This design was run with modified .lib files in place of the original ASAP7 PDK's. Gate delays, capacitances and power were changed (see the excerpt below), so these are not the results of the original ASAP7. The PDK's .lef, .gds and wire RC files are unchanged.

<file path="src/rtl/line_clear_ctrl.sv">
// Line-clear sequencer: scans board rows bottom-up, drops full rows, compacts the rest downward
// and zero-fills the vacated top rows, using the shared board-RAM port only while granted.
module line_clear_ctrl #(
    parameter int unsigned W       = 10,
    parameter int unsigned AW      = 5,
    parameter int unsigned ROW_TOP = 3,
    parameter int unsigned ROW_BOT = 22
) (
    input  logic          clk,
    input  logic          reset,
    input  logic          start,
    output logic          bus_req,
    input  logic          bus_gnt,
    output logic          rd_en,
    output logic [AW-1:0] read_address,
    input  logic [W-1:0]  rd_data,
    output logic          we,
    output logic [AW-1:0] write_address,
    output logic [W-1:0]  bus_data_o,
    output logic          busy,
    output logic          done,
    output logic [AW-1:0] lines_cleared
);

    localparam logic [AW-1:0] RowTop   = AW'(ROW_TOP);
    localparam logic [AW-1:0] RowBot   = AW'(ROW_BOT);
    localparam logic [AW-1:0] RowTopM1 = AW'(ROW_TOP - 1);

    typedef enum logic [2:0] {StIdle, StReq, StRd, StCap, StEval, StFill, StDone} state_e;

    state_e        state_q, state_d;
    logic [AW-1:0] src_q, src_d;
    logic [AW-1:0] dst_q, dst_d;
    logic [W-1:0]  row_q, row_d;
    logic [AW-1:0] cnt_q, cnt_d;
    logic [AW-1:0] lines_q, lines_d;
    logic          advance;

    always_ff @(posedge clk or negedge reset) begin
        if (!reset) begin
            state_q <= StIdle;
            src_q   <= '0;
            dst_q   <= '0;
            row_q   <= '0;
            cnt_q   <= '0;
            lines_q <= '0;
        end else begin
            state_q <= state_d;
            src_q   <= src_d;
            dst_q   <= dst_d;
            row_q   <= row_d;
            cnt_q   <= cnt_d;
            lines_q <= lines_d;
        end
    end

    always_comb begin
        state_d       = state_q;
        src_d         = src_q;
        dst_d         = dst_q;
        row_d         = row_q;
        cnt_d         = cnt_q;
        lines_d       = lines_q;
        advance       = 1'b0;
        bus_req       = 1'b0;
        busy          = 1'b1;
        done          = 1'b0;
        rd_en         = 1'b0;
        read_address  = '0;
        we            = 1'b0;
        write_address = '0;
        bus_data_o    = '0;

        unique case (state_q)
            StIdle: begin
                busy = 1'b0;
                if (start) begin
                    src_d   = RowBot;
                    dst_d   = RowBot;
                    cnt_d   = '0;
                    lines_d = '0;
                    state_d = StReq;
                end
            end
            StReq: begin
                bus_req = 1'b1;
                if (bus_gnt) state_d = StRd;
            end
            StRd: begin
                bus_req = 1'b1;
                if (bus_gnt) begin
                    rd_en        = 1'b1;
                    read_address = src_q;
                    state_d      = StCap;
                end
            end
            StCap: begin
                // Read already issued; capture regardless of the current grant.
                bus_req = 1'b1;
                row_d   = rd_data;
                state_d = StEval;
            end
            StEval: begin
                bus_req = 1'b1;
                if (&row_q) begin
                    cnt_d   = cnt_q + AW'(1);
                    advance = 1'b1;
                end else if (src_q != dst_q) begin
                    if (bus_gnt) begin
                        we            = 1'b1;
                        write_address = dst_q;
                        bus_data_o    = row_q;
                        dst_d         = dst_q - AW'(1);
                        advance       = 1'b1;
                    end
                end else begin
                    // Row already in place: just move the destination along.
                    dst_d   = dst_q - AW'(1);
                    advance = 1'b1;
                end
                if (advance) begin
                    if (src_q == RowTop) begin
                        state_d = StFill;
                    end else begin
                        src_d   = src_q - AW'(1);
                        state_d = StRd;
                    end
                end
            end
            StFill: begin
                bus_req = 1'b1;
                if (dst_q == RowTopM1) begin
                    state_d = StDone;
                end else if (bus_gnt) begin
                    we            = 1'b1;
                    write_address = dst_q;
                    dst_d         = dst_q - AW'(1);
                end
            end
            StDone: begin
                done    = 1'b1;
                lines_d = cnt_q;
                state_d = StIdle;
            end
            default: state_d = StIdle;
        endcase
    end

    assign lines_cleared = lines_q;

endmodule

</file>
<file path="config.mk">
export PLATFORM = asap7
export DESIGN_NAME = line_clear_ctrl
export DESIGN_NICKNAME = d
export VERILOG_FILES = /design/src/rtl/line_clear_ctrl.sv
export SDC_FILE = /design/constraint.sdc
export NUM_CORES = 1
export LEC_CHECK = 0
export ABC_AREA = 1
export BUFFER_PORTS_ARGS = -buffer_cell BUFx4_ASAP7_75t_R
export CAP_MARGIN = 15
export CORE_ASPECT_RATIO = 0.8
export CORE_MARGIN = 1
export CORE_UTILIZATION = 55
export CORNER = TC
export CTS_CLUSTER_DIAMETER = 15
export DETAILED_ROUTE_END_ITERATION = 10
export PLACE_DENSITY_LB_ADDON = 0.08
export SLEW_MARGIN = 0
export SYNTH_ARGS = -nofsm -noshare
export SYNTH_HDL_FRONTEND = slang
export SYNTH_SLANG_ARGS = --single-unit
export TC_NLDM_LIB_FILES = /design/modified/asap7sc7p5t_AO_RVT_TT_nldm_211120.lib /design/modified/asap7sc7p5t_INVBUF_RVT_TT_nldm_220122.lib /design/modified/asap7sc7p5t_OA_RVT_TT_nldm_211120.lib /design/modified/asap7sc7p5t_SIMPLE_RVT_TT_nldm_211120.lib /design/modified/asap7sc7p5t_SEQ_RVT_TT_nldm_220123.lib
</file>
<file path="constraint.sdc">
# times in ps, capacitances in fF
create_clock -name clk -period 290 [get_ports clk]
set_input_delay 14.5 -clock clk [delete_from_list [all_inputs] [get_ports clk]]
set_output_delay 14.5 -clock clk [all_outputs]
set_load 2 [all_outputs]
</file>
<file path="asap7_excerpts/config.mk">
# From asap7/config.mk (excerpt)
# The design's config.mk overrides what is set with ?=.
export DONT_USE_CELLS          = *x1p*_ASAP7* *xp*_ASAP7*
export DONT_USE_CELLS          += SDF* ICG*
export IO_PLACER_H             ?= M4
export IO_PLACER_V             ?= M5
export MIN_ROUTING_LAYER       ?= M2
export MIN_CLK_ROUTING_LAYER   ?= M4
export MAX_ROUTING_LAYER       ?= M7
</file>
<file path="asap7_excerpts/tech.lef">
# From asap7/lef/asap7_tech_1x_201209.lef (excerpt)
LAYER M1
  TYPE ROUTING ;
  DIRECTION VERTICAL ;
  PITCH 0.036 ;
  WIDTH 0.018 ;
END M1
LAYER M2
  TYPE ROUTING ;
  DIRECTION HORIZONTAL ;
  WIDTH 0.018 ;
  PITCH 0.045 0.036 ;
END M2
LAYER M3
  TYPE ROUTING ;
  DIRECTION VERTICAL ;
  PITCH 0.036 ;
  WIDTH 0.018 ;
END M3
LAYER M4
  TYPE ROUTING ;
  DIRECTION HORIZONTAL ;
  PITCH 0.048 ;
  WIDTH 0.024 ;
END M4
LAYER M5
  TYPE ROUTING ;
  DIRECTION VERTICAL ;
  PITCH 0.048 ;
  WIDTH 0.024 ;
END M5
LAYER M6
  TYPE ROUTING ;
  DIRECTION HORIZONTAL ;
  PITCH 0.064 ;
  WIDTH 0.032 ;
END M6
LAYER M7
  TYPE ROUTING ;
  DIRECTION VERTICAL ;
  PITCH 0.064 ;
  WIDTH 0.032 ;
  TYPE ROUTING ;
  DIRECTION VERTICAL ;
END M7
# From asap7/lef/asap7sc7p5t_28_R_1x_220121a.lef (excerpt)
SITE asap7sc7p5t
  CLASS CORE ;
  SIZE 0.054 BY 0.270 ;
END asap7sc7p5t
</file>
<file path="asap7_excerpts/setRC.tcl">
# From asap7/setRC.tcl (excerpt)
# Resistance in kohm and capacitance in fF, per um of wire. Final timing uses extracted values instead.
set_layer_rc -layer M2 -resistance 4.62311E-02 -capacitance 1.84542E-01
set_layer_rc -layer M3 -resistance 3.63251E-02 -capacitance 1.53955E-01
set_layer_rc -layer M4 -resistance 2.03083E-02 -capacitance 1.89434E-01
set_layer_rc -layer M5 -resistance 1.93005E-02 -capacitance 1.71593E-01
set_layer_rc -layer M6 -resistance 1.18619E-02 -capacitance 1.76146E-01
set_layer_rc -layer M7 -resistance 1.25311E-02 -capacitance 1.47030E-01
set_wire_rc -signal -resistance 3.23151E-02 -capacitance 1.73323E-01
set_wire_rc -clock -resistance 5.13971E-02 -capacitance 1.44549E-01
</file>
<file path="asap7_excerpts/modified/cells.lib">
/* modified .lib (not the original values) */
/* An excerpt, not the whole library; the values are the modified ones that the flow read. It holds,
   for a selection of cell families, the type with the most instances after synthesis of the first
   run. It also covers part of the worst setup path after layout of the first run. Some of that
   path's arcs have their delay table, with only the index points near the path's slews and loads.
   Further tables are examples, with their first few index points only. Units and nominal
   conditions, the same in each file, are given once. Other cells, attributes and tables are
   omitted. */
/* /design/modified/asap7sc7p5t_AO_RVT_TT_nldm_211120.lib (modified) */
library (asap7sc7p5t_AO_RVT_TT_nldm_211120) {
  delay_model : table_lookup;
  capacitive_load_unit (1,ff);
  leakage_power_unit : "1pW";
  time_unit : "1ps";
  voltage_unit : "1V";
  nom_voltage : 0.7;
  lu_table_template (delay_template_7x7_x1) {
    variable_1 : input_net_transition;
    variable_2 : total_output_net_capacitance;
  }
  cell (AO21x1_ASAP7_75t_R) {
    area : 0.08748;
    leakage_power () {
      value : 246.306;
    }
    pin (Y) {
      direction : output;
      function : "(A1 * A2) + (B)";
      timing () {
        related_pin : "A1";
        timing_sense : positive_unate;
        timing_type : combinational;
        cell_rise (delay_template_7x7_x1) {
          index_1 ("5, 10, 20");
          index_2 ("0.72, 1.44, 2.88");
          values ( \
            "17.6699, 21.1381, 27.4401", \
            "18.844, 22.3105, 28.6067", \
            "21.0007, 24.4709, 30.7799" \
          );
        }
      }
    }
    pin (A1) {
      direction : input;
      capacitance : 0.539344;
    }
    pin (A2) {
      direction : input;
      capacitance : 0.552919;
    }
    pin (B) {
      direction : input;
      capacitance : 0.553615;
    }
  }
}
/* /design/modified/asap7sc7p5t_INVBUF_RVT_TT_nldm_220122.lib (modified) */
library (asap7sc7p5t_INVBUF_RVT_TT_nldm_211120) {
  lu_table_template (delay_template_7x7_x1) {
    variable_1 : input_net_transition;
    variable_2 : total_output_net_capacitance;
  }
  cell (BUFx2_ASAP7_75t_R) {
    area : 0.0729;
    leakage_power () {
      value : 163.711;
    }
    pin (Y) {
      direction : output;
      function : "A";
    }
    pin (A) {
      direction : input;
      capacitance : 0.528936;
    }
  }
  cell (BUFx3_ASAP7_75t_R) {
    area : 0.08748;
    pin (Y) {
      direction : output;
      function : "A";
      timing () {
        related_pin : "A";
        timing_sense : positive_unate;
        timing_type : combinational;
        cell_rise (delay_template_7x7_x1) {
          index_1 ("20, 40");
          index_2 ("2.88, 5.76");
          values ( \
            "24.82, 29.3875", \
            "30.5952, 35.2392" \
          );
        }
      }
    }
    pin (A) {
      direction : input;
      capacitance : 0.623294;
    }
  }
  cell (INVx1_ASAP7_75t_R) {
    area : 0.04374;
    leakage_power () {
      value : 74.6918;
    }
    pin (Y) {
      direction : output;
      function : "!A";
      timing () {
        related_pin : "A";
        timing_sense : negative_unate;
        timing_type : combinational;
        cell_fall (delay_template_7x7_x1) {
          index_1 ("5, 10, 20, 40");
          index_2 ("2.88, 5.76, 11.52");
          values ( \
            "9.54701, 16.3693, 30.0341", \
            "10.8309, 17.6289, 31.2155", \
            "13.4332, 20.2188, 33.8713", \
            "17.9457, 25.5858, 39.1681" \
          );
        }
      }
    }
    pin (A) {
      direction : input;
      capacitance : 0.619928;
    }
  }
}
/* /design/modified/asap7sc7p5t_OA_RVT_TT_nldm_211120.lib (modified) */
library (asap7sc7p5t_OA_RVT_TT_nldm_211120) {
  lu_table_template (delay_template_7x7_x1) {
    variable_1 : input_net_transition;
    variable_2 : total_output_net_capacitance;
  }
  power_lut_template (power_template_7x7_x1) {
    variable_1 : input_transition_time;
    variable_2 : total_output_net_capacitance;
  }
  cell (OA21x2_ASAP7_75t_R) {
    area : 0.10206;
    pin (Y) {
      direction : output;
      function : "(A1 * B) + (A2 * B)";
      timing () {
        related_pin : "A2";
        timing_sense : positive_unate;
        timing_type : combinational;
        cell_rise (delay_template_7x7_x1) {
          index_1 ("20, 40");
          index_2 ("1.44, 2.88");
          values ( \
            "15.8013, 18.137", \
            "19.1885, 21.5561" \
          );
        }
      }
    }
    pin (A1) {
      direction : input;
      capacitance : 0.52695;
    }
    pin (A2) {
      direction : input;
      capacitance : 0.555646;
    }
    pin (B) {
      direction : input;
      capacitance : 0.544021;
    }
  }
  cell (OAI21x1_ASAP7_75t_R) {
    area : 0.11664;
    leakage_power () {
      value : 226.938;
    }
    pin (Y) {
      direction : output;
      function : "(!A1 * !A2) + (!B)";
      internal_power () {
        related_pin : "B";
        when : "(!A1 * A2)";
        rise_power (power_template_7x7_x1) {
          index_1 ("5, 10, 20");
          index_2 ("0.72, 1.44");
          values ( \
            "0.377418, 0.381471", \
            "0.366424, 0.373766", \
            "0.361647, 0.363793" \
          );
        }
      }
    }
    pin (A1) {
      direction : input;
      capacitance : 1.05678;
    }
    pin (A2) {
      direction : input;
      capacitance : 0.904872;
    }
    pin (B) {
      direction : input;
      capacitance : 1.18816;
    }
  }
}
/* /design/modified/asap7sc7p5t_SIMPLE_RVT_TT_nldm_211120.lib (modified) */
library (asap7sc7p5t_SIMPLE_RVT_TT_nldm_211120) {
  lu_table_template (delay_template_7x7_x1) {
    variable_1 : input_net_transition;
    variable_2 : total_output_net_capacitance;
  }
  power_lut_template (power_template_7x7_x1) {
    variable_1 : input_transition_time;
    variable_2 : total_output_net_capacitance;
  }
  cell (AND3x1_ASAP7_75t_R) {
    area : 0.08748;
    leakage_power () {
      value : 122.927;
    }
    pin (Y) {
      direction : output;
      function : "(A * B * C)";
      timing () {
        related_pin : "A";
        timing_sense : positive_unate;
        timing_type : combinational;
        cell_rise (delay_template_7x7_x1) {
          index_1 ("40, 80, 160");
          index_2 ("1.44, 2.88, 5.76");
          values ( \
            "31.2924, 37.1776, 47.8315", \
            "37.2294, 43.1628, 54.0288", \
            "45.7241, 51.7328, 62.543" \
          );
        }
      }
    }
    pin (A) {
      direction : input;
      capacitance : 0.566165;
    }
    pin (B) {
      direction : input;
      capacitance : 0.530894;
    }
    pin (C) {
      direction : input;
      capacitance : 0.530198;
    }
  }
  cell (NAND2x1_ASAP7_75t_R) {
    area : 0.08748;
    leakage_power () {
      value : 199.806;
    }
    pin (Y) {
      direction : output;
      function : "(!A) + (!B)";
      timing () {
        related_pin : "A";
        timing_sense : negative_unate;
        timing_type : combinational;
        cell_rise (delay_template_7x7_x1) {
          index_1 ("5, 10, 20");
          index_2 ("0.72, 1.44");
          values ( \
            "10.0658, 12.9411", \
            "11.7297, 14.6994", \
            "15.2782, 18.1919" \
          );
        }
      }
      internal_power () {
        related_pin : "B";
        rise_power (power_template_7x7_x1) {
          index_1 ("5, 10, 20");
          index_2 ("0.72, 1.44");
          values ( \
            "0.300537, 0.312492", \
            "0.288714, 0.298081", \
            "0.277018, 0.284144" \
          );
        }
      }
    }
    pin (A) {
      direction : input;
      capacitance : 0.831754;
    }
    pin (B) {
      direction : input;
      capacitance : 0.831878;
    }
  }
  cell (NOR2x1_ASAP7_75t_R) {
    area : 0.08748;
    leakage_power () {
      value : 101.758;
    }
    pin (Y) {
      direction : output;
      function : "(!A * !B)";
      timing () {
        related_pin : "B";
        timing_sense : negative_unate;
        timing_type : combinational;
        cell_rise (delay_template_7x7_x1) {
          index_1 ("10, 20, 40");
          index_2 ("2.88, 5.76");
          values ( \
            "21.1283, 34.049", \
            "24.8665, 37.8312", \
            "32.0397, 45.3644" \
          );
        }
      }
    }
    pin (A) {
      direction : input;
      capacitance : 0.851156;
    }
    pin (B) {
      direction : input;
      capacitance : 0.864603;
    }
  }
  cell (OR3x1_ASAP7_75t_R) {
    area : 0.08748;
    leakage_power () {
      value : 123.483;
    }
    pin (Y) {
      direction : output;
      function : "(A) + (B) + (C)";
      timing () {
        related_pin : "A";
        timing_sense : positive_unate;
        timing_type : combinational;
        cell_rise (delay_template_7x7_x1) {
          index_1 ("5, 10, 20");
          index_2 ("0.72, 1.44");
          values ( \
            "13.1717, 16.2013", \
            "14.8306, 17.8546", \
            "17.6768, 20.7081" \
          );
        }
      }
    }
    pin (A) {
      direction : input;
      capacitance : 0.680235;
    }
    pin (B) {
      direction : input;
      capacitance : 0.636021;
    }
    pin (C) {
      direction : input;
      capacitance : 0.63635;
    }
  }
  cell (TIEHIx1_ASAP7_75t_R) {
    area : 0.04374;
    leakage_power () {
      value : 1.64845;
    }
    pin (H) {
      direction : output;
      function : "1";
    }
  }
  cell (XNOR2x2_ASAP7_75t_R) {
    area : 0.16038;
    leakage_power () {
      value : 290.941;
    }
    pin (Y) {
      direction : output;
      function : "(A * B) + (!A * !B)";
      timing () {
        related_pin : "A";
        timing_sense : positive_unate;
        timing_type : combinational;
        when : "B";
        cell_rise (delay_template_7x7_x1) {
          index_1 ("5, 10, 20");
          index_2 ("1.44, 2.88");
          values ( \
            "17.6518, 20.6308", \
            "18.5825, 21.5612", \
            "20.3947, 23.3635" \
          );
        }
      }
    }
    pin (A) {
      direction : input;
      capacitance : 1.11855;
    }
    pin (B) {
      direction : input;
      capacitance : 1.0814;
    }
  }
}
/* /design/modified/asap7sc7p5t_SEQ_RVT_TT_nldm_220123.lib (modified) */
library (asap7sc7p5t_SEQ_RVT_TT_nldm_220123) {
  lu_table_template (delay_template_7x7) {
    variable_1 : input_net_transition;
    variable_2 : total_output_net_capacitance;
  }
  power_lut_template (passive_power_template_7x1) {
    variable_1 : input_transition_time;
  }
  cell (DFFASRHQNx1_ASAP7_75t_R) {
    area : 0.37908;
    leakage_power () {
      value : 432.832;
    }
    pin (QN) {
      direction : output;
      function : "IQN";
      timing () {
        related_pin : "CLK";
        timing_sense : non_unate;
        timing_type : rising_edge;
        cell_rise (delay_template_7x7) {
          index_1 ("20, 40, 80");
          index_2 ("0.72, 1.44, 2.88, 5.76");
          values ( \
            "51.8568, 56.6428, 64.4864, 77.4612", \
            "56.9896, 61.761, 69.6146, 82.5931", \
            "64.2523, 69.0313, 76.8849, 89.8633" \
          );
        }
      }
    }
    pin (CLK) {
      direction : input;
      capacitance : 0.41198;
      internal_power () {
        when : "(!D * !RESETN * !SETN * !QN)";
        rise_power (passive_power_template_7x1) {
          index_1 ("5, 10");
          values ( \
            "0.269684, 0.266749" \
          );
        }
      }
    }
    pin (D) {
      direction : input;
      capacitance : 0.499894;
    }
    pin (RESETN) {
      direction : input;
      capacitance : 0.658413;
    }
    pin (SETN) {
      direction : input;
      capacitance : 0.960711;
    }
    ff (IQN,IQNN) {
      clear : "!SETN";
      clocked_on : "CLK";
      next_state : "!D";
      preset : "!RESETN";
    }
  }
}
</file>
The following results are with the modified .lib, not the original.
## Word-level counts from Yosys, hierarchy flattened

Index checks and enable logic that the tools add are counted.

- Add/subtract/negate cells: 3
- Equal/unequal tests: 18
- Multiplexer cells: 43
- Reduce and logical (&&, ||, !) cells: 11

Operators by type and width:

| operator | number |
|---|---|
| 5-bit two-way mux | 15 |
| 10-bit two-way mux | 4 |
| 5-bit case mux with 2 select lines | 4 |
| 3-bit two-way mux | 6 |
| 2-bit inequality test, second input constant | 9 |
| 3-bit case mux with 6 select lines | 1 |
| 5-bit case mux with 3 select lines | 1 |
| 1-bit two-way mux | 11 |
| 5-bit by 2-bit equality test with 1-bit output, second input constant | 2 |
| 10-bit AND reduction | 1 |
| 5-bit by 1-bit subtractor with 5-bit output, second input constant | 2 |
| 3-bit equality test, second input constant | 3 |
| 4-bit AND reduction | 2 |
| 3-bit by 2-bit equality test with 1-bit output, second input constant | 2 |
| 5-bit by 1-bit adder with 5-bit output, second input constant | 1 |
| 5-bit inequality test | 1 |
| 5-bit AND reduction | 1 |
| 5-bit OR reduction | 1 |
| 2-bit nonzero test | 2 |
| 3-bit by 1-bit equality test with 1-bit output, second input constant | 1 |
| 3-bit zero test | 1 |
| 3-bit AND reduction | 1 |
| 3-bit nonzero test | 1 |
| 1-bit case mux with 2 select lines | 1 |
| 2-bit AND reduction | 1 |

- Bits in registers: 33
- Bits of input ports: 14
- Output and inout bits: 30
- Word-level logic and storage cells: 81

## Depth between registers and ports, before layout

Gate-level depths: netlist of the first run.

- Word-level depth: 6
- Mapped depth: 11
- Gate-level depth less buffers: 10

## Least setup slack after synthesis of the first run

Ideal clock, no wire load.

- Kind: reg2reg
- Start: register state_q[1]
- End: register cnt_q[1]
- Library setup time: 21.8 ps
- Arrival time: 223.7 ps
- Data required time: 268.2 ps
- Slack: 44.5 ps
- Stages on the path, launching flop included: 7
- Buffers on the path: 1
- Period minus slack after synthesis: 245.5 ps
- Path through: DFFASRHQNx1 -> NAND2x2 -> NOR2x2 -> BUFx6f -> AOI21x1 -> NAND2x1 -> OAI21x1

- Cells in the longest elaborated chain, start to end: 3
- Elaborated cells between the ends (all ways): 7
- Classes of those cells: eq/ne (3); mux (1); reduce/logical (3)

RTL lines:

| element | RTL line | RTL |
|---|---|---|
| start: declaration | 31 | `state_e state_q, state_d;` |
| start signal: assignment | 41 | `state_q <= StIdle;` |
| start signal: assignment | 48 | `state_q <= state_d;` |
| 3-bit equality test / 3-bit zero test (equally long branches) | 74 | `unique case (state_q)` |
| 2-bit inequality test (no source line) / 2-bit nonzero test (equally long branches) | -- |  |
| 3-bit AND reduction (no source line) | -- |  |
| end signal: assignment | 52 | `cnt_q <= cnt_d;` |
| end: declaration | 35 | `logic [AW-1:0] cnt_q, cnt_d;` |

Several ways; a longest one is shown, not always the timed one.
A chain may end at the register's enable or synchronous reset.

## Worst setup path after layout of the first run

- Start: register state_q[1]
- End: output write_address[2]

- Cells in the longest elaborated chain, start to end: 2
- Elaborated cells between the ends (all ways): 3
- Classes of those cells: eq/ne (2); mux (1)

RTL lines:

| element | RTL line | RTL |
|---|---|---|
| 3-bit equality test | 74 |  |
| 5-bit case mux with 2 select lines (*) | 74 |  |
| end: declaration | 18 | `output logic [AW-1:0] write_address,` |

Mark *: on every way between the ends. The rest lies on a longest branch, timed or not.

## Cells and area after synthesis of the first run, for the excerpt's cell types

Cells by type:

| cell | number | area of all instances (µm²) |
|---|---|---|
| INVx1 | 73 | 3.193 |
| OAI21x1 | 49 | 5.715 |
| NAND2x1 | 41 | 3.587 |
| DFFASRHQNx1 | 33 | 12.510 |
| NOR2x1 | 26 | 2.274 |
| AO21x1 | 21 | 1.837 |
| AND3x1 | 12 | 1.050 |
| XNOR2x2 | 8 | 1.283 |
| BUFx2 | 7 | 0.510 |
| OA21x2 | 6 | 0.612 |
| OR3x1 | 5 | 0.437 |
| BUFx3 | 3 | 0.262 |
| TIEHIx1 | 1 | 0.044 |
| other types (15) | 48 | 6.371 |
| total | 333 | 39.687 |

## Worst setup path after layout of the first run, arc by arc

Loads are pin plus wire capacitance. Wire resistance can move a delay away from a plain table lookup.

- Kind: reg2out
- Launch clock arrival: 56.2 ps

Arcs:

| cell | timing arc | edge in and out | input wire delay (ps) | input transition (ps) | load (fF) | arc delay (ps) |
|---|---|---|---|---|---|---|
| DFFASRHQNx1 | CLK->QN | rise->rise | 0.0 | 32.6 | 2.51 | 65.6 |
| BUFx3 | A->Y | rise->rise | 0.1 | 33.5 | 4.48 | 31.1 |
| INVx1 | A->Y | rise->fall | 0.5 | 20.0 | 4.05 | 16.0 |
| NOR2x1 | B->Y | fall->rise | 0.2 | 23.3 | 3.58 | 29.0 |
| AND3x1 | A->Y | rise->rise | 0.4 | 43.4 | 2.25 | 35.0 |
| OA21x2 | A2->Y | rise->rise | 0.4 | 24.2 | 1.06 | 15.9 |
| BUFx4 | A->Y | rise->rise | 0.2 | 6.7 | 2.16 | 25.4 |

- Arrival time: 276.2 ps
- Data required time: 275.5 ps
- Slack: -0.7 ps

The following results are with the modified .lib, not the original.
==> qor.yml, run 1 <==
netlist.area_leader.share_pct: 31.5
chipWidth_um: 11.5
antennaDiodeCount: 0
cts_root_buffer: "BUFx2"
fin_crit_sh_pct: 100
start_util_pct: 57.6
die_h_um: 9.60
final_common_cell: "INVx1"
detailed_place_hpwl_um: 593
track_usage_pct: 9.27
synth_area_leaders: "DFFASRHQNx1, OAI21x1, NAND2x1"
whs_path_depth: 3
netlist_area_um2: 39.7
finalHoldViolCount: 0
detail_route.wl_per_cell_um: 1.66
syn_inst: 333
cts.clk_slew.worst_paths_ps: 33
hold_class: "input port to flip-flop"
ant_nets: 0
cp.arrival_ps: 276
drc_errors: 0
finalSetupTns_ps: -2.06
fp.coreArea_um2: 68.9
layout_min_cycle_time_ps: 291
syn_area_per_cell_um2: 0.119
setup_violations: 4
clock-sinks: 33
finClkSkew_ps: 5.37
worstPathRequired_ps: 276
htree_levels: 2
async_reset_ff_share_pct: 100
yosys.area.top_type: "DFFASRHQNx1"
cts_buffer_depth: 2
run_status: "finished, violations left"
cts_tree: "built"
tightestPinTransition_ps: 144
drt-vias-per-instance: 6.14
io_pins: 44
num-nets-final: 485
critical_path.max_fanout: 5
grt_max_degree: 34
cp-start-kind: "flip-flop"
layout_setup_ws_ps: -0.718
violations: "negative setup slack"
synth_simple_gate_area_share_pct: 26.4
synth-main-ff-cell: "DFFASRHQNx1"
grt_pass1_wl_um: 1310
yosysWarnings: 1
first_pass_iters: 3
preCtsSetupSlack_ps: 28.1
synth_comb_area_leader: "simple AND/OR/NAND/NOR gates"
fmax_ghz: 3.44
gp_congestion: 0.579
io_buffers: 43
crit_path_end_kind: "primary output"
synth_cell_types: 28
irDropWorstVdd_mv: 6.46
ys_ff_latch: 33
maxSlewHeadroom_pct: 55.0
synth-seq-area-share_pct: 31.5
drive_gt1_share_pct: 38.8
layout_common_cells: "INVx1, OAI21x1, BUFx3"
synth_compound_area_share_pct: 24.5
wl_um: 873
p_leak_nw: 68.7
cellPowerDensity_nw_per_um2: 22500
grt-ovfl-total: 0
total_power_w: 0.00121
synth_fa_ha_area_share_pct: 0
num_rows: 27
dieArea_um2: 110
synth_xor_area_share_pct: 4.85
clk_latency_ps: 58
grt_setup_unrepaired: "yes"
via_count: 3229
grt_pass1_vias: 2909
drtIter0Drc: 108
rr_worst_depth: 10
cts_buffers: 5
critPathKind: "flip-flop to primary output"
cap_violations: 0
syn_to_final_growth_pct: 35.4
slew_violations: 0
nFillCells: 318
## worst max-delay path, cell delays in order, from the launching register on
cell and delay [ps]:
DFFASRHQNx1 66, BUFx3 31, INVx1 16, NOR2x1 29, AND3x1 35, OA21x2 16, BUFx4 25
## flip-flops by register name, indices dropped and copies added, names as in the netlist
register and flops:
row_q 10, cnt_q 5, dst_q 5, lines_cleared 5, src_q 5, state_q 3
## logic make-up after synthesis
group | count (synthesis)
xor+xnor | 12
buf+inv | 95
flops | 33
compound gates | 86
other cells | 1
simple gates | 106
## Yosys cell counts (4+ instances only)
cell and number:
XOR2x2 4, XNOR2x2 8, AND3x1 12, OAI21x1 49
NOR2x1 26, OR3x1 5, INVx1 73, BUFx6f 4
OA21x2 6, AO21x1 21, NAND2x1 41, BUFx2 7
OAI22x1 6, DFFASRHQNx1 33, AND2x2 7, INVx2 8
## through the flow
stage,hold WS [ps],util (%),std cells,cell area (µm²)
2_1_floorplan,-4.97,-,365,41.1
6_report,4.83,78.0,526,53.7
5_1_grt,1.06,78.0,526,53.7
3_3_place_gp,37.1,67.3,456,46.4
3_5_place_dp,37.6,67.3,456,46.4
4_1_cts,1.45,73.6,505,50.7
## final cells by class
class	instances	area [µm²]	area share (%)
inverters	81	3.75	6.97
tie cells	33	1.44	2.69
repair buffers	112	10.8	20.1
multi-input cells	205	23.0	42.8
clock buffers	7	0.612	1.14
clock inverters	1	0.0729	0.136
flip-flops and latches	33	12.5	23.3
well taps	54	1.57	2.93
## metal layers
layer	GRT usage, %	routed length, µm
M3	18.2	437
M4	3.12	85
M2	21.5	318
M7	0	0
M5	2.51	32
M6	0	0
## final timing paths
path	startpoint	end	slack [ps]
max	state_q[1]	write_address[2]	-0.7
min	rd_data[6]	row_q[6]	5
max reg2reg	dst_q[0]	dst_q[4]	22
min reg2reg	lines_cleared[4]	lines_cleared[4]	45
max in group asynchronous	reset	row_q[6]	236
min in group asynchronous	reset	dst_q[1]	20
## power by group
| group | total (W) | internal (W) | leakage, nW | switching (W) |
|---|---|---|---|---|
| clock | 0.0000916 | 0.0000455 | 0.890 | 0.0000461 |
| combinational | 0.000898 | 0.000468 | 59.8 | 0.000430 |
| sequential | 0.000218 | 0.000179 | 8.05 | 0.0000386 |
## repair_timing
action                                 4_1_cts  5_1_grt
setup buffers                               27       14
endpoints found under the hold margin       44        7
hold buffers                                13        7
cloned                                       1        0
setup endpoints to repair                   16       21
pin swaps                                    6       16
resized for setup                            2       44
(Power assumes the default switching activity.)
==> run 2, diff against run 1 <==
- clock period: 290 -> 280 ps (I/O delays scaled with it)
The following results are with the modified .lib, not the original.
==> qor.yml, run 2 (synthesized netlist as in run 1, its figures left out) <==
placed_area_um2: 46.6
drt-vias-per-instance: 6.26
maxSlewHeadroom_pct: 52.5
cap_violations: 0
whs_path_depth: 3
drc_errors: 0
regArea_um2: 12.5
holdPathEnd: "row_q[4]"
crit_slowest_cell: "DFFASRHQNx1"
nFillCells: 356
layout_common_cells: "INVx1, OAI21x1, NAND2x1, DFFASRHQNx1, TIEHIx1"
finalHoldViolCount: 0
start_util_pct: 57.6
final_common_cell: "INVx1"
irDropWorstVdd_mv: 7.27
io_buffers: 43
cts_root_buffer: "BUFx2"
cts_tree: "built"
grt_pass1_wl_um: 1260
num_rows: 27
hold_ws_ps: 4.11
detail_route.wl_per_cell_um: 1.58
grt-ovfl-total: 0
fmax_ghz: 3.36
ant_nets: 0
cellPowerDensity_nw_per_um2: 23300
finClkSkew_ps: 6.02
finish.instance_area_um2: 52.2
setup_violations: 21
drtIter0Drc: 49
clk_latency_ps: 58
fp.coreArea_um2: 68.9
max_stage_delay_ps: 74
violations: "negative setup slack"
crit_buf_inv: 3
chipWidth_um: 11.5
cp.arrival_ps: 284
worstPathRequired_ps: 266
r2r_slack_ps: 5
grt_pass1_vias: 2853
via_count: 3170
hold_class: "input port to flip-flop"
detailed_place_hpwl_um: 585
cts_buffer_depth: 2
r2r-start: "dst_q[3]"
htree_levels: 2
layout_setup_ws_ps: -17.5
die_h_um: 9.60
multi_input_area_um2: 23.0
antennaDiodeCount: 0
min_from: "rd_data[4]"
largest_reg_flops: 10
total_power_w: 0.00122
finalSetupTns_ps: -254
syn_to_final_growth_pct: 31.6
wl_um: 797
postLayoutCoreUtil_pct: 75.8
num-nets-final: 465
run_status: "finished, violations left"
critical_path.top_delay_family: "simple AND/OR/NAND/NOR gates"
rr_worst_depth: 9
layout_min_cycle_time_ps: 297
cp-start-kind: "flip-flop"
grt_max_degree: 34
dieArea_um2: 110
fin_crit_sh_pct: 106
io_pins: 44
gp_congestion: 0.538
p_leak_nw: 65.7
r2r_end: "src_q[4]"
critical_path.max_fanout: 7
track_usage_pct: 8.87
cts_buffers: 5
regMostFlops: "row_q"
first_pass_iters: 4
clock-sinks: 33
drive_gt1_share_pct: 34.7
crit_path_end_kind: "primary output"
grt_setup_unrepaired: "yes"
tightestPinTransition_ps: 152
cts.clk_slew.worst_paths_ps: 35
slew_violations: 0
path_cells: "XNOR2x2 -> NAND2x2 -> INVx2 -> NAND3x2 -> AND3x4 -> NAND2x2 -> INVx2 -> BUFx6f"
critPathKind: "flip-flop to primary output"
## run 2: cell types whose count changed in the layout (fill, tap and decap cells not counted), sizes merged
| cell | change |
|---|---|
| BUF | -19 |
| INV | -1 |
## run 2: worst register-to-register path: cells and delay by family, from the launching register on
| family | cells | stage delay [ps] |
|---|---|---|
| DFF | 1 | 74 |
| buffers and inverters | 3 | 62 |
| AOI/OAI and AO/OA | 3 | 52 |
| xor gates and xnor gates | 1 | 37 |
| and+or+nand+nor | 2 | 32 |
## run 2: power breakdown
part | internal, W | switching [W] | total, W
logic | 0.000441 | 0.000421 | 0.000863
registers | 0.000186 | 0.0000504 | 0.000236
clock network | 0.0000702 | 0.0000468 | 0.000117
total | 0.000697 | 0.000518 | 0.00122
## run 2: cell type report
| cell class | count | area share, % |
|---|---|---|
| clock buffers | 8 | 1.62 |
| inverters | 81 | 7.09 |
| multi-input cells | 205 | 44.0 |
| flip-flops and latches | 33 | 24.0 |
| well taps | 54 | 3.02 |
| tie cells | 33 | 2.76 |
| repair buffers | 92 | 17.6 |
## run 2: how the worst max path moves through the flow
stage	cells past startpoint	end	slack, ps	from
2_1_floorplan	6	cnt_q[1]	34	state_q[1]
3_3_place_gp	8	bus_data_o[1]	25	dst_q[0]
3_5_place_dp	8	bus_data_o[4]	22	dst_q[0]
4_1_cts	8	bus_data_o[4]	-17	dst_q[3]
5_1_grt	8	bus_data_o[5]	-27	dst_q[3]
6_report	8	bus_data_o[5]	-17	dst_q[3]
## run 2: what timing repair did
action,CTS,global route
hold buffers,13,6
setup buffers,8,12
pin swaps,17,9
gates cloned,1,0
setup endpoints to repair,21,22
resized for setup,42,6
endpoints found under the hold margin,44,6
## run 2: routing by layer
layer / vias to the layer above / track usage (%) / wire [µm]
M7: - / 0 / 0
M6: 0 / 0 / 0
M1: 1227 / - / -
M2: 1709 / 20.1 / 311
M4: 36 / 2.65 / 80
M3: 198 / 17.9 / 379
M5: 0 / 2.59 / 26
## run 2: metrics by stage
step / cells / setup slack [ps]
final: 506 / -17.5
after global routing: 506 / -27.1
after CTS: 488 / -17.4
after detailed placement: 458 / 21.7
after global placement: 458 / 24.5
after floorplan: 365 / 34.5
